<file path="config.mk">
export PLATFORM = asap7
export DESIGN_NAME = multu_hilo
export DESIGN_NICKNAME = d
export VERILOG_FILES = /design/src/rtl/multu_hilo_pkg.sv /design/src/rtl/multu_hilo_step.sv /design/src/rtl/multu_hilo.sv
export SDC_FILE = /design/constraint.sdc
export NUM_CORES = 1
export LEC_CHECK = 0
export BUFFER_PORTS_ARGS = -buffer_cell BUFx2_ASAP7_75t_R
export CAP_MARGIN = 20
export CELL_PAD_IN_SITES_DETAIL_PLACEMENT = 1
export CELL_PAD_IN_SITES_GLOBAL_PLACEMENT = 1
export CORE_MARGIN = 1
export CORE_UTILIZATION = 53
export CORNER = BC
export DETAILED_ROUTE_END_ITERATION = 12
export PLACE_DENSITY = 0.89
export SYNTH_ARGS = -nofsm -noshare
export SYNTH_HDL_FRONTEND = slang
export SYNTH_HIERARCHICAL = 1
export SYNTH_MINIMUM_KEEP_SIZE = 0
export SYNTH_SLANG_ARGS = --single-unit
</file>
<file path="constraint.sdc">
# times in ps, capacitances in fF
create_clock -name clk -period 970 [get_ports clk]
set_input_delay 291 -clock clk [delete_from_list [all_inputs] [get_ports clk]]
set_output_delay 291 -clock clk [all_outputs]
set_load 2 [all_outputs]
</file>
<file path="src/rtl/multu_hilo_pkg.sv">
// multu_hilo_pkg
//   Shared definitions for the ALU function-code stream and the iterative
//   multiplier: 6-bit function codes (common with the ALU controller) and
//   the multiplier state encoding.
package multu_hilo_pkg;

  // ALU controller function codes
  localparam logic [5:0] AND     = 6'b100100;
  localparam logic [5:0] OR      = 6'b100101;
  localparam logic [5:0] ADD     = 6'b100000;
  localparam logic [5:0] SUB     = 6'b100010;
  localparam logic [5:0] SLT     = 6'b101010;
  localparam logic [5:0] SLL     = 6'b000000;
  localparam logic [5:0] MULTU   = 6'b011001;
  localparam logic [5:0] MFHI    = 6'b010000;
  localparam logic [5:0] MFLO    = 6'b010010;
  localparam logic [5:0] HILO_WR = 6'b111111;  // "open HiLo": commit product

  typedef enum logic [1:0] {
    IDLE = 2'd0,
    RUN  = 2'd1,
    DONE = 2'd2
  } state_t;

endpackage

</file>
<file path="src/rtl/multu_hilo_step.sv">
// multu_hilo_step
//   One combinational shift-add multiply step.
//   Ports:
//     mcand  in  WIDTH    multiplicand
//     p_in   in  2*WIDTH  {partial sum, remaining multiplier bits}
//     p_out  out 2*WIDTH  product register after one step
module multu_hilo_step #(
  parameter int WIDTH = 32
) (
  input  logic [WIDTH-1:0]   mcand,
  input  logic [2*WIDTH-1:0] p_in,
  output logic [2*WIDTH-1:0] p_out
);

  logic [WIDTH:0] sum;

  // The W+1-bit sum keeps the carry; shifting the whole register right by
  // one drops the consumed multiplier bit and lands the carry in the MSB.
  assign sum   = {1'b0, p_in[2*WIDTH-1:WIDTH]} + (p_in[0] ? {1'b0, mcand} : '0);
  assign p_out = {sum, p_in[WIDTH-1:1]};

endmodule

</file>
<file path="src/rtl/multu_hilo.sv">
// multu_hilo
//   Iterative unsigned shift-add multiplier with HI/LO result registers,
//   driven by the ALU controller's function-code stream.
//   Ports:
//     clk      in   system clock, rising edge
//     rst      in   asynchronous active-high reset
//     Signal   in   6-bit function code (MULTU / HILO_WR / MFHI / MFLO ...)
//     dataA    in   multiplicand, sampled when a multiply starts
//     dataB    in   multiplier, sampled when a multiply starts
//     dataOut  out  HI on MFHI, LO on MFLO, otherwise 0
//     busy     out  multiplier not idle
//     done     out  one-cycle pulse after HI/LO is written
module multu_hilo
  import multu_hilo_pkg::*;
#(
  parameter int WIDTH = 32
) (
  input  logic             clk,
  input  logic             rst,
  input  logic [5:0]       Signal,
  input  logic [WIDTH-1:0] dataA,
  input  logic [WIDTH-1:0] dataB,
  output logic [WIDTH-1:0] dataOut,
  output logic             busy,
  output logic             done
);

  localparam int CNT_W = $clog2(WIDTH + 1);

  state_t             state, state_next;
  logic [WIDTH-1:0]   mcand, mcand_next;
  logic [2*WIDTH-1:0] p, p_next;
  logic [CNT_W-1:0]   cnt, cnt_next;
  logic [WIDTH-1:0]   hi, hi_next;
  logic [WIDTH-1:0]   lo, lo_next;
  logic               done_next;

  logic [WIDTH-1:0]   step_mcand;
  logic [2*WIDTH-1:0] step_p_in;
  logic [2*WIDTH-1:0] step_p_out;

  // The first step happens on the start edge itself, so in IDLE the step
  // is fed straight from the operand inputs rather than the registers.
  always_comb begin
    step_mcand = mcand;
    step_p_in  = p;
    if (state == IDLE) begin
      step_mcand = dataA;
      step_p_in  = {{WIDTH{1'b0}}, dataB};
    end
  end

  multu_hilo_step #(.WIDTH(WIDTH)) u_step (
    .mcand (step_mcand),
    .p_in  (step_p_in),
    .p_out (step_p_out)
  );

  always_comb begin
    state_next = state;
    mcand_next = mcand;
    p_next     = p;
    cnt_next   = cnt;
    hi_next    = hi;
    lo_next    = lo;
    done_next  = 1'b0;
    case (state)
      IDLE: begin
        if (Signal == MULTU) begin
          mcand_next = dataA;
          p_next     = step_p_out;
          cnt_next   = CNT_W'(1);
          state_next = RUN;
        end
      end
      RUN: begin
        if (Signal == MULTU) begin
          p_next   = step_p_out;
          cnt_next = cnt + CNT_W'(1);
          if (cnt == CNT_W'(WIDTH - 1)) begin
            state_next = DONE;
          end
        end else begin
          // Any other code (HILO_WR included) abandons the multiply.
          state_next = IDLE;
        end
      end
      DONE: begin
        if (Signal == HILO_WR) begin
          hi_next    = p[2*WIDTH-1:WIDTH];
          lo_next    = p[WIDTH-1:0];
          done_next  = 1'b1;
          state_next = IDLE;
        end else if (Signal != MULTU) begin
          state_next = IDLE;
        end
      end
      default: state_next = IDLE;
    endcase
  end

  always_ff @(posedge clk or posedge rst) begin
    if (rst) begin
      state <= IDLE;
      mcand <= '0;
      p     <= '0;
      cnt   <= '0;
      hi    <= '0;
      lo    <= '0;
      done  <= 1'b0;
    end else begin
      state <= state_next;
      mcand <= mcand_next;
      p     <= p_next;
      cnt   <= cnt_next;
      hi    <= hi_next;
      lo    <= lo_next;
      done  <= done_next;
    end
  end

  assign busy = (state != IDLE);

  always_comb begin
    dataOut = '0;
    case (Signal)
      MFHI:    dataOut = hi;
      MFLO:    dataOut = lo;
      default: dataOut = '0;
    endcase
  end

endmodule

</file>
* Word level (Yosys, flattened, before mapping)
Cells that the tools add are included.
** Storage, ports and cells
- Flip-flop bits (word level) :: 169
- Output and inout bits :: 34
- Logic and storage cells :: 45
** Cells by class
- Add/subtract/negate cells :: 2
- Equal/unequal tests :: 12
- Mux-type cells :: 15
- Reductions and logical operators :: 9
** Operators with widths (number)
- 32-bit 2-to-1 mux :: 2
- 64-bit 2-to-1 mux :: 1
- 32-bit one-hot mux with 2 select lines :: 1
- 32-bit by 33-bit adder with 33-bit output :: 1
- 6-bit by 5-bit == test with 1-bit output (second input constant) :: 4
- 6-bit 2-to-1 mux :: 2
- 6-bit one-hot mux with 2 select lines :: 1
- 2-bit 2-to-1 mux :: 5
- 6-bit by 1-bit adder with 6-bit output (second input constant) :: 1
- 6-bit == test (second input constant) :: 1
- 3-bit inequality test (second input constant) :: 2
- 6-bit by 5-bit inequality test with 1-bit output (second input constant) :: 1
- 2-bit one-hot mux with 3 select lines :: 1
- 2-bit AND reduction :: 3
- 3-bit AND reduction :: 2
- 2-bit nonzero test :: 2
- 2-bit by 1-bit == test with 1-bit output (second input constant) :: 1
- 2-bit == test (second input constant) :: 1
- 2-bit logical NOT :: 1
- 1-bit 2-to-1 mux :: 2
- 2-bit by 1-bit inequality test with 1-bit output (second input constant) :: 1
- 2-bit inequality test (second input constant) :: 1
- 2-bit OR reduction :: 1

* Logic depth before layout (Yosys ltp)
Gate-level depths: netlist of run 1.
- Word-level depth :: 4
- Depth in mapped cells :: 21
- Depth with buffers taken out :: 16

* Hierarchy
Netlist of run 1, hierarchy kept.
** By module, submodules not included
- multu_hilo :: instances 1, cells an instance 1032, area an instance 139.924 um^2
- multu_hilo_step :: instances 1, cells an instance 609, area an instance 63.044 um^2

* Least setup slack after synthesis of run 1
No wires, ideal clock.
- Path kind :: input port to flip-flop
- Start point :: input port dataB[0]
- End point :: register p[51]
- Setup time :: 5.2 ps
- Data arrival time :: 681.9 ps
- Setup slack :: 282.9 ps
- Stages :: 19
- Path buffers :: 5
- Path through :: AND3x1 AO21x1 BUFx12f BUFx2 BUFx2 BUFx2 BUFx3 NAND2x1 FAx1 OA221x2 AO221x1 OA31x2 OR3x1 AO21x1 AOI21x1 OA21x2 XNOR2x2 OR4x1 OA21x2
** On the way
- Word-level cells in the longest chain between the ends :: 3
** RTL lines
- start: declaration :: RTL line multu_hilo.sv:22 : input logic [WIDTH-1:0] dataB,
- 64-bit 2-to-1 mux :: RTL line multu_hilo.sv:47 : if (state == IDLE) begin
- net step_p_in[0] :: RTL line multu_hilo.sv:39 : logic [2*WIDTH-1:0] step_p_in;
- 32-bit 2-to-1 mux :: RTL line multu_hilo_step.sv:19 : assign sum = {1'b0, p_in[2*WIDTH-1:WIDTH]} + (p_in[0] ? {1'b0, mcand} : '0);
- 32-bit by 33-bit adder with 33-bit output :: RTL line multu_hilo_step.sv:19
- net step_p_out[51] :: RTL line multu_hilo.sv:40 : logic [2*WIDTH-1:0] step_p_out;
- end signal: assignment :: RTL line multu_hilo.sv:114 : p <= p_next;
- end: declaration :: RTL line multu_hilo.sv:32 : logic [2*WIDTH-1:0] p, p_next;
The timed path passes the listed nets, and every way through them passes these cells.
A chain may end at the register's enable or synchronous reset.

* Worst setup path after layout of run 1
- Start point :: input port Signal[1]
- End point :: output port dataOut[26]
** On the way
- Word-level cells in the longest chain between the ends :: 2
- Elaborated cells between the ends (all ways) :: 3
- Classes of those cells :: 2 x eq/ne; 1 x mux
** RTL lines
- start: declaration :: RTL line multu_hilo.sv:20 : input logic [5:0] Signal,
- 6-bit by 5-bit == test with 1-bit output :: RTL line multu_hilo.sv:126 : case (Signal)
- 32-bit one-hot mux with 2 select lines * :: RTL line multu_hilo.sv:126
- end: declaration :: RTL line multu_hilo.sv:23 : output logic [WIDTH-1:0] dataOut,
Mark *: on every way between the ends. The rest lies on a longest branch, timed or not.

==> key figures, run 1 <==
Route
  – Vias/cell: about 8.2
  – Pre-antenna DRT Iters: 4
  – Routed wire length: about 4800 µm
  – Post-DRT Antenna Nets: 0
  – Drt drc: 0
  – Via count: roughly 15,000
  – Routed len/inst: 2.52 µm
  – Iteration-0 DRC Markers: 393

Synth
  – Post-Syn Area: between 200 and 250 µm²
  – Yosys reg bits: about 170
  – Top_reg_cell synth: DFFASRHQNx1
  – Post-Syn Instances: approximately 1,600
  – Leading area contributor after synthesis: DFFASRHQNx1
  – Mean Syn Cell Area: roughly 0.12 µm²
  – FFs w/ async S/R, synth: between 90% and 100%
  – Sequential area share after synthesis: between 30% and 40%
  – Synth top area cells: DFFASRHQNx1, OA21x2, BUFx2
  – Top cell type's share of synthesized area: 31.6%
  – Syn. warnings: 33
  – Number of library cell types mapped by synthesis: 50

Clock network
  – Hold buffers post-CTS: 0
  – Postcts setup bufs: 0
  – Worst-path clk slew: between 10 and 15 ps
  – CTS tree: done
  – H-tree lvl count: 4
  – Buffer depth of the longest clock path: 2
  – Clock net sink count: 169
  – Resized cells post-CTS: 0
  – CTS buffer count: 17
  – Worst-skew pair later-pin latency: between 60 and 70 ps
  – Clock root cell: BUFx4

GRT
  – Grt total ovfl: 0
  – Global-route wire length before repair: about 7400 µm
  – Total Routing Usage GR: between 10 and 15%
  – Largest net degree at the start of global routing: 122
  – Vias in the first global route: approximately 14,000

Power and ir drop
  – Maximum VDD drop: between 1.5 and 2 mV
  – P_leak: around 130 nW
  – P per Cell Area: roughly 3200 mW/mm²

Critical path
  – CP Launch Type: input port
  – Worst Path Required: ~680 ps
  – Crit path arrival time: 471 ps
  – Setup crit end kind: output pin
  – CP max FO: 68
  – Crit Path Class: input port to output pin

Floorplanning
  – Die area: about 470 µm²
  – Area of the core: 379 µm²
  – Site row count: 72
  – Starting density of the core: between 50 and 60%
  – Die width: about 22 µm
  – I/O pins: between 100 and 150
  – Die H: about 22 µm

Place
  – Routability Congestion: between 0.5 and 0.6
  – DP HPWL: around 3300 µm
  – Port bufs: 105
  – Pre-CTS WS: 214 ps

Worst hold path
  – Worst hold-check path type: register to register

STA
  – Final Skew: between 5 and 6 ps
  – Post-layout minimum cycle time: approximately 760 ps
  – Final Max Tran Viols: 0
  – FMAX: about 1300 MHz
  – Setup violations, final: 0
  – Fin Setup TNS: 0 ps
  – Fin. Hold Viols: 0
  – Final period util: between 70% and 80%
  – Worst Tran Pin Value: approximately 270 ps
  – Rel. slew slack: between 10% and 20%
  – Final worst slack: 208 ps
  – RSZ-0062 raised after global routing: no

Run
  – Maxcap violations: 0

Final layout
  – P&R area growth vs syn: 4.76%
  – Fin nets: approximately 1,800
  – # diodes: 0
  – Layout cell share with drive strength beyond 1: a little under two fifths

Run status
  – Status: finished clean
## logic make-up (layout without fill, tap and decap cells)
| group | after synthesis | after routing | share of synthesized area, % |
|---|---|---|---|
| flops | 169 | 169 | 31.6 |
| fa+ha+maj | 12 | 12 | 0.812 |
| simple gates | 520 | 520 | 24.8 |
| compound gates | 420 | 420 | 22.4 |
| buf+inv | 432 | 374 | 13.4 |
| xor+xnor | 87 | 87 | 6.94 |
| other cells | 1 | 169 | 0.0216 |
## per-stage QoR
stage | instances | hold slack, ps | power [W] | area (µm²) | utilization (%)
final | 1895 | 41.5 | 0.000678 | 213 | 56.1
after CTS | 1895 | 41.5 | 0.000678 | 213 | 56.1
after global routing | 1895 | 43.7 | 0.000696 | 213 | 56.1
after global placement | 1863 | 40.6 | 0.000436 | 206 | 54.5
after floorplan | 1809 | 38.8 | 0.000423 | 210 | -
after detailed placement | 1863 | 41.2 | 0.000439 | 206 | 54.5
## metal layers
metal | wire (µm) | share of wire, % | global-route usage, %
M2 | 1740 | 37 | 28.8
M5 | 103 | 2.2 | 2.60
M7 | 0 | 0 | 0
M4 | 424 | 8.9 | 2.48
M3 | 2500 | 52 | 26.2
M6 | 0 | 0 | 0
## cell usage after synthesis (4+ instances only)
master / n
DFFASRHQNx1: 169
MAJx2: 11
OA31x2: 4
AO21x1: 78
NOR2x1: 6
OR5x1: 65
AO32x1: 6
BUFx3: 23
OA21x2: 215
OA211x2: 53
BUFx6f: 4
AND5x1: 22
AND2x2: 106
XNOR2x1: 8
XOR2x2: 25
OA33x2: 6
BUFx12f: 6
XNOR2x2: 53
BUFx4f: 9
OAI21x1: 28
BUFx2: 165
INVx1: 224
AO221x1: 14
OR4x1: 108
OR2x2: 8
AND3x1: 99
AND4x1: 5
OR3x1: 23
NAND2x1: 70
## layout make-up
type / instances / area [µm²]
clock buffer: 21 / 3.92
clock inverter: 11 / 2.32
fill: 2762 / 166
inverter: 225 / 9.91
multi-input combinational: 1039 / 112
sequential: 169 / 64.1
tap: 144 / 4.20
tie: 169 / 7.39
timing repair buffer: 117 / 8.94
## state kept, by name, indices dropped and copies added (netlist names)
register and count:
state 2, p 64, mcand 32, done 1, hi 32, lo 32, cnt 6
## worst paths after layout
kind	to	slack, ps	depth (start not counted)	start
setup / recovery	dataOut[26]	208	3	Signal[1]
hold / removal	cnt[4]	41	1	cnt[4]
setup reg to reg	p[58]	386	15	state[0]
hold reg to reg	cnt[4]	41	1	cnt[4]
max in group asynchronous	mcand[7]	574	3	rst
min in group asynchronous	p[21]	239	2	rst
## worst max-delay path, cell delays in order
cell and delay [ps]:
BUFx2 74, OA211x2 57, BUFx2 17
## where the power goes
group	total, W	internal [W]	switching (W)
Sequential	0.000266	0.000247	0.0000189
Clock	0.000241	0.000122	0.000119
Combinational	0.000171	0.0000797	0.0000914
## cell usage in the layout (no fill, tap or decap), drive strengths merged, types with 4 or more instances in the layout
cell type and instances:
BUF 138, OR4 108, INV 231, XOR2 26, OAI21 28, AND5 24, OR2 8, OR5 65
MAJ 11, AO32 6, OA211 53, AND3 100, OA33 6, DFFASRHQN 169, AND2 107, XNOR2 61
NAND2 71, AO21 79, OR3 23, OA31 4, AND4 5, TIEHI 169, AO221 14, NOR2 6
CKINVDC 5, OA21 215
No activity file was read; power rests on OpenSTA's default activity.
==> run 2, diff against run 1 <==
- CORE_UTILIZATION: 53 -> 49
- PLACE_DENSITY: 0.89 -> 0.83
- clock period: 970 -> 800 ps (I/O delays scaled with it)
==> run 2 against run 1 <==
Register-to-register slack worse by 94 ps. Combinational power up 21%. Worst hold slack better by 0.86 ps. Power up 22%. First-iteration DRC count up 24%. Utilization down 4.2 points. Setup slack worse by 68 ps. Routed wire length up 3.1%. Flip-flop and latch count unchanged.
==> key figures, run 2 (synthesis results as in run 1) <==
Run status
  – Status: finished clean

Final layout
  – Reg with most FFs: p
  – Commonest non-fill, non-tap cell in the layout: INVx1
  – Most frequent cells in the layout: INVx1, OA21x2, DFFASRHQNx1, TIEHIx1, OR4x1
  – Fin nets: ~1,800
  – Largest register FFs: 64
  – Layout cell share with drive strength beyond 1: 37.2%
  – # diodes: 0
  – Final core occ: about half
  – Post-route cell area: 214 µm²
  – P&R area growth vs syn: 5.25%

Power and ir drop
  – P_leak: 126 nW
  – Clock network power share: around 36%
  – Cell internal pwr: about 0.00055 W
  – Flop pwr share: between 30% and 40%
  – Overall Power: 0.000828 W
  – Maximum VDD drop: about 1.9 mV
  – Logic gate share of total power: about a quarter
  – Sw Pwr: roughly 0.00028 W
  – P per Cell Area: 3870 mW/mm²
  – Sw frac: between 30% and 40%

GRT
  – Vias in the first global route: 14,343
  – Total Routing Usage GR: 11.8%
  – Global-route wire length before repair: between 7000 and 8000 µm
  – Largest net degree at the start of global routing: around 170
  – Grt total ovfl: 0

STA
  – Final hold slack: 42.3 ps
  – Fin Setup TNS: 0 ps
  – RSZ-0062 raised after global routing: no
  – Setup violations, final: 0
  – Final Skew: a little over 6 ps
  – Worst Tran Pin Value: between 300 and 400 ps
  – Fin. Hold Viols: 0
  – Rel. slew slack: 2.91%
  – FMAX: approximately 1500 MHz
  – Post-layout minimum cycle time: 660 ps
  – Final period util: 82.4%
  – Final Max Tran Viols: 0

Critical path
  – Worst path cell trace: BUFx2, NOR2x1, AND3x1, OA211x2, BUFx2
  – CP max-delay cell: AND3x1
  – R2R setup slack: 292 ps
  – Crit path arrival time: ~420 ps
  – CP most frequent cell: BUFx2
  – Crit Path Class: input port to output pin
  – End of the worst register-to-register path: p[51]
  – CP max FO: 32
  – R2R depth: 15
  – CP Launch Type: input port
  – Setup crit end kind: output pin
  – CP max stage delay: around 62 ps
  – Worst Path Required: approximately 560 ps
  – Worst R2R Start: state[1]

Place
  – Routability Congestion: 0.578
  – DP HPWL: around 3300 µm
  – Port bufs: 105
  – Placed cell area: 207 µm²

Clock network
  – Worst-path clk slew: 14 ps
  – Hold buffers post-CTS: 0
  – Clock net sink count: ~170
  – Postcts setup bufs: 0
  – H-tree lvl count: 4
  – CTS tree: done
  – Worst-skew pair later-pin latency: 68 ps
  – CTS buffer count: 17
  – Resized cells post-CTS: 0
  – Clock root cell: BUFx4
  – Buffer depth of the longest clock path: 2

Worst hold path
  – Hold_sp: cnt[4]
  – Worst hold endpoint: cnt[4]
  – Worst hold-check path type: register to register
  – Hold path depth: 1

Floorplanning
  – Starting density of the core: slightly below 50%
  – Site row count: 75
  – Die H: around 22 µm
  – Die area: 500 µm²
  – Area of the core: between 400 and 500 µm²
  – I/O pins: 106
  – Die width: between 20 and 25 µm

Route
  – Via count: 15,559
  – Pre-antenna DRT Iters: 4
  – Routed len/inst: approximately 2.6 µm
  – Iteration-0 DRC Markers: a little under 500
  – Routed wire length: 4920 µm
  – Vias/cell: slightly above 8
  – Post-DRT Antenna Nets: 0
  – Drt drc: 0

Run
  – Maxcap violations: 0
==> run 2: changes by cell type in the layout (fill, tap and decap cells not counted), sizes merged <==
cell	delta
BUF	+2
CKINVDC	+2
INV	-1
==> run 2: metal layers <==
metal | GRT usage (%) | wire length [µm]
M2 | 27.6 | 1840
M3 | 24.9 | 2580
M4 | 2.54 | 409
M5 | 2.03 | 82
M6 | 0 | 0
M7 | 0 | 0
==> run 2: critical path, delay by kind of cell <==
family / cells / cell delay (ps)
AO/OA/AOI/OAI: 1 / 56
buffers and inverters: 2 / 32
AND/OR/NAND/NOR: 2 / 81
==> run 2: area by class of cell <==
type | count | area (µm²)
fillers | 2933 | 198
tie cells | 169 | 7.39
multi-input cells | 1039 | 112
inverters | 225 | 9.91
clock buffers | 20 | 3.91
clock inverters | 12 | 2.77
well taps | 150 | 4.37
flip-flops and latches | 169 | 64.1
repair buffers | 120 | 9.32
==> run 2: worst max path at each step <==
stage                          from          end  slack [ps]  depth (start not counted)
after floorplan            dataB[0]        p[51]         164                         19
after CTS                 Signal[2]  dataOut[26]         144                          5
after detailed placement  Signal[2]  dataOut[26]         144                          5
final                     Signal[2]  dataOut[17]         140                          5
after global routing      Signal[2]  dataOut[26]         134                          5
after global placement    Signal[2]  dataOut[18]         152                          5
==> run 2: power groups by stage <==
stage                     sequential [W]  combinational (W)  clock, W
after floorplan                 0.000328           0.000185         0
final                           0.000323           0.000207  0.000298
after global routing            0.000325           0.000217  0.000311
after CTS                       0.000323           0.000206  0.000300
after detailed placement        0.000328           0.000205         0
after global placement          0.000327           0.000203         0
==> run 2: metrics by stage <==
step           instances  setup slack, ps
6_report            1904              140
5_1_grt             1904              134
4_1_cts             1904              144
3_5_place_dp        1872              144
3_3_place_gp        1872              152
2_1_floorplan       1809              164
==> run 3, diff against run 2 <==
- clock period: 800 -> 644 ps (I/O delays scaled with it)
==> run 3 against run 2 <==
Setup slack worse by 59 ps. Non-clock buffer count is 3 higher. Sequential power is 24% higher. Critical path depth stayed put. Critical endpoint is now dataOut[26]. Clock skew is 1.2 ps lower. Register-to-register slack worse by 180 ps.
==> key figures, run 3 (synthesis results as in run 1) <==
Critical path
  – Crit path arrival time: about 370 ps
  – CP most frequent cell: BUFx2
  – Buffer and inverter count on the worst path: 2
  – CP max-delay cell: AND3x1
  – Crit Path Class: input port to output pin
  – Worst path cell trace: BUFx2, NOR2x1, AND3x1, OA211x2, BUFx2
  – CP Launch Type: input port
  – Cell depth of the worst setup path: 5
  – Delay-heaviest family, CP: simple AND/OR/NAND/NOR gates
  – R2R depth: 13
  – Worst Path Required: between 400 and 500 ps
  – CP max FO: 32
  – CP max stage delay: about 60 ps
  – Setup crit end kind: output pin

Clock network
  – Worst-path clk slew: around 17 ps
  – Clock root cell: BUFx4
  – CTS tree: done
  – Resized cells post-CTS: 0
  – Postcts setup bufs: 0
  – Buffer depth of the longest clock path: 2
  – H-tree lvl count: 4
  – Worst-skew pair later-pin latency: about 66 ps
  – CTS buffer count: 17
  – Hold buffers post-CTS: 0
  – Clock net sink count: about 170

Place
  – Port bufs: around 110
  – DP HPWL: about 3500 µm
  – Routability Congestion: ~0.58
  – Placed insts: approximately 1,900

Final layout
  – Fin nets: ~1,800
  – # diodes: 0
  – Commonest non-fill, non-tap cell in the layout: INVx1
  – Reg with most FFs: p
  – # fillers: 2,923
  – Most frequent cells in the layout: INVx1, OA21x2, DFFASRHQNx1, TIEHIx1, OR4x1
  – Layout cell share with drive strength beyond 1: 37.3%
  – Final non-filler cell total: 1,907
  – Largest register FFs: 64
  – P&R area growth vs syn: 5.32%

Route
  – Routed wire length: 4940 µm
  – Iteration-0 DRC Markers: 465
  – DR WL M4: 391 µm
  – WL M2: 1860 µm
  – Vias/cell: 8.17
  – Drt drc: 0
  – Pre-antenna DRT Iters: 4
  – WL M3: about 2600 µm
  – Post-DRT Antenna Nets: 0
  – Via count: 15,582
  – Routed len/inst: about 2.6 µm

Power and ir drop
  – P per Cell Area: roughly 4800 mW/mm²
  – Maximum VDD drop: between 1.5 and 2 mV
  – P_leak: ~130 nW

Floorplanning
  – Starting density of the core: about half
  – Area of the core: roughly 410 µm²
  – Die width: between 20 and 25 µm
  – Site row count: 75
  – Die H: between 20 and 25 µm
  – I/O pins: 106
  – Die area: around 500 µm²

GRT
  – Grt total ovfl: 0
  – Vias in the first global route: 14,317
  – Global-route wire length before repair: 7670 µm
  – Total Routing Usage GR: about an eighth
  – Largest net degree at the start of global routing: about 120

STA
  – Post-layout minimum cycle time: around 560 ps
  – Worst Tran Pin Value: between 200 and 250 ps
  – FMAX: 1780 MHz
  – Fin Setup TNS: 0 ps
  – Final period util: about 90%
  – Final Skew: about 5 ps
  – Rel. slew slack: 30.2%
  – Fin. Hold Viols: 0
  – Final Max Tran Viols: 0
  – Setup violations, final: 0
  – RSZ-0062 raised after global routing: no

Worst hold path
  – Hold path depth: 1
  – Worst hold-check path type: register to register

Run
  – Maxcap violations: 0

Run status
  – Status: finished clean
[run 3: cell types whose count changed in the layout (fill, tap and decap cells not counted), sizes merged]
cell | before | now
BUF | 140 | 144
CKINVDC | 7 | 5
INV | 230 | 231
[run 3: area by class of cell]
cell class	count	area, µm²	share of cell area, %
clock inverter	11	2.23	1.04
inverter	225	9.91	4.64
timing repair buffer	123	9.99	4.67
clock buffer	21	3.92	1.83
multi-input combinational	1039	112	52.3
tap	150	4.37	2.05
tie	169	7.39	3.46
sequential	169	64.1	30.0
[run 3: stage by stage]
step	total power, W	setup slack, ps	utilization (%)	hold slack, ps	area (µm²)
2_1_floorplan	0.000637	54.7	-	38.8	210
3_3_place_gp	0.000659	89.5	50.4	40.6	207
3_5_place_dp	0.000664	85.2	50.5	40.6	208
4_1_cts	0.00102	85.0	52.0	41.4	214
5_1_grt	0.00105	75.2	52.0	42.8	214
6_report	0.00102	81.2	52.0	41.5	214
[run 3: power breakdown]
| part | internal, W | switching (W) |
|---|---|---|
| Clock | 0.000182 | 0.000174 |
| Sequential | 0.000372 | 0.0000291 |
| Combinational | 0.000119 | 0.000140 |
[run 3: worst paths after layout]
check / slack [ps] / endpoint / from
setup / recovery: 81 / dataOut[26] / Signal[2]
hold / removal: 41 / cnt[4] / cnt[4]
min in group asynchronous: 144 / p[19] / rst
max in group asynchronous: 362 / p[46] / rst
hold reg to reg: 41 / cnt[4] / cnt[4]
setup reg to reg: 112 / p[53] / state[0]
[run 3: per-layer routing]
layer / vias up / global-route usage (%) / part of all wire, %
M1: 5701 / - / -
M2: 8894 / 27.8 / 38
M7: - / 0 / 0
M4: 111 / 2.08 / 7.9
M3: 876 / 25.0 / 52
M5: 0 / 2.22 / 1.9
M6: 0 / 0 / 0
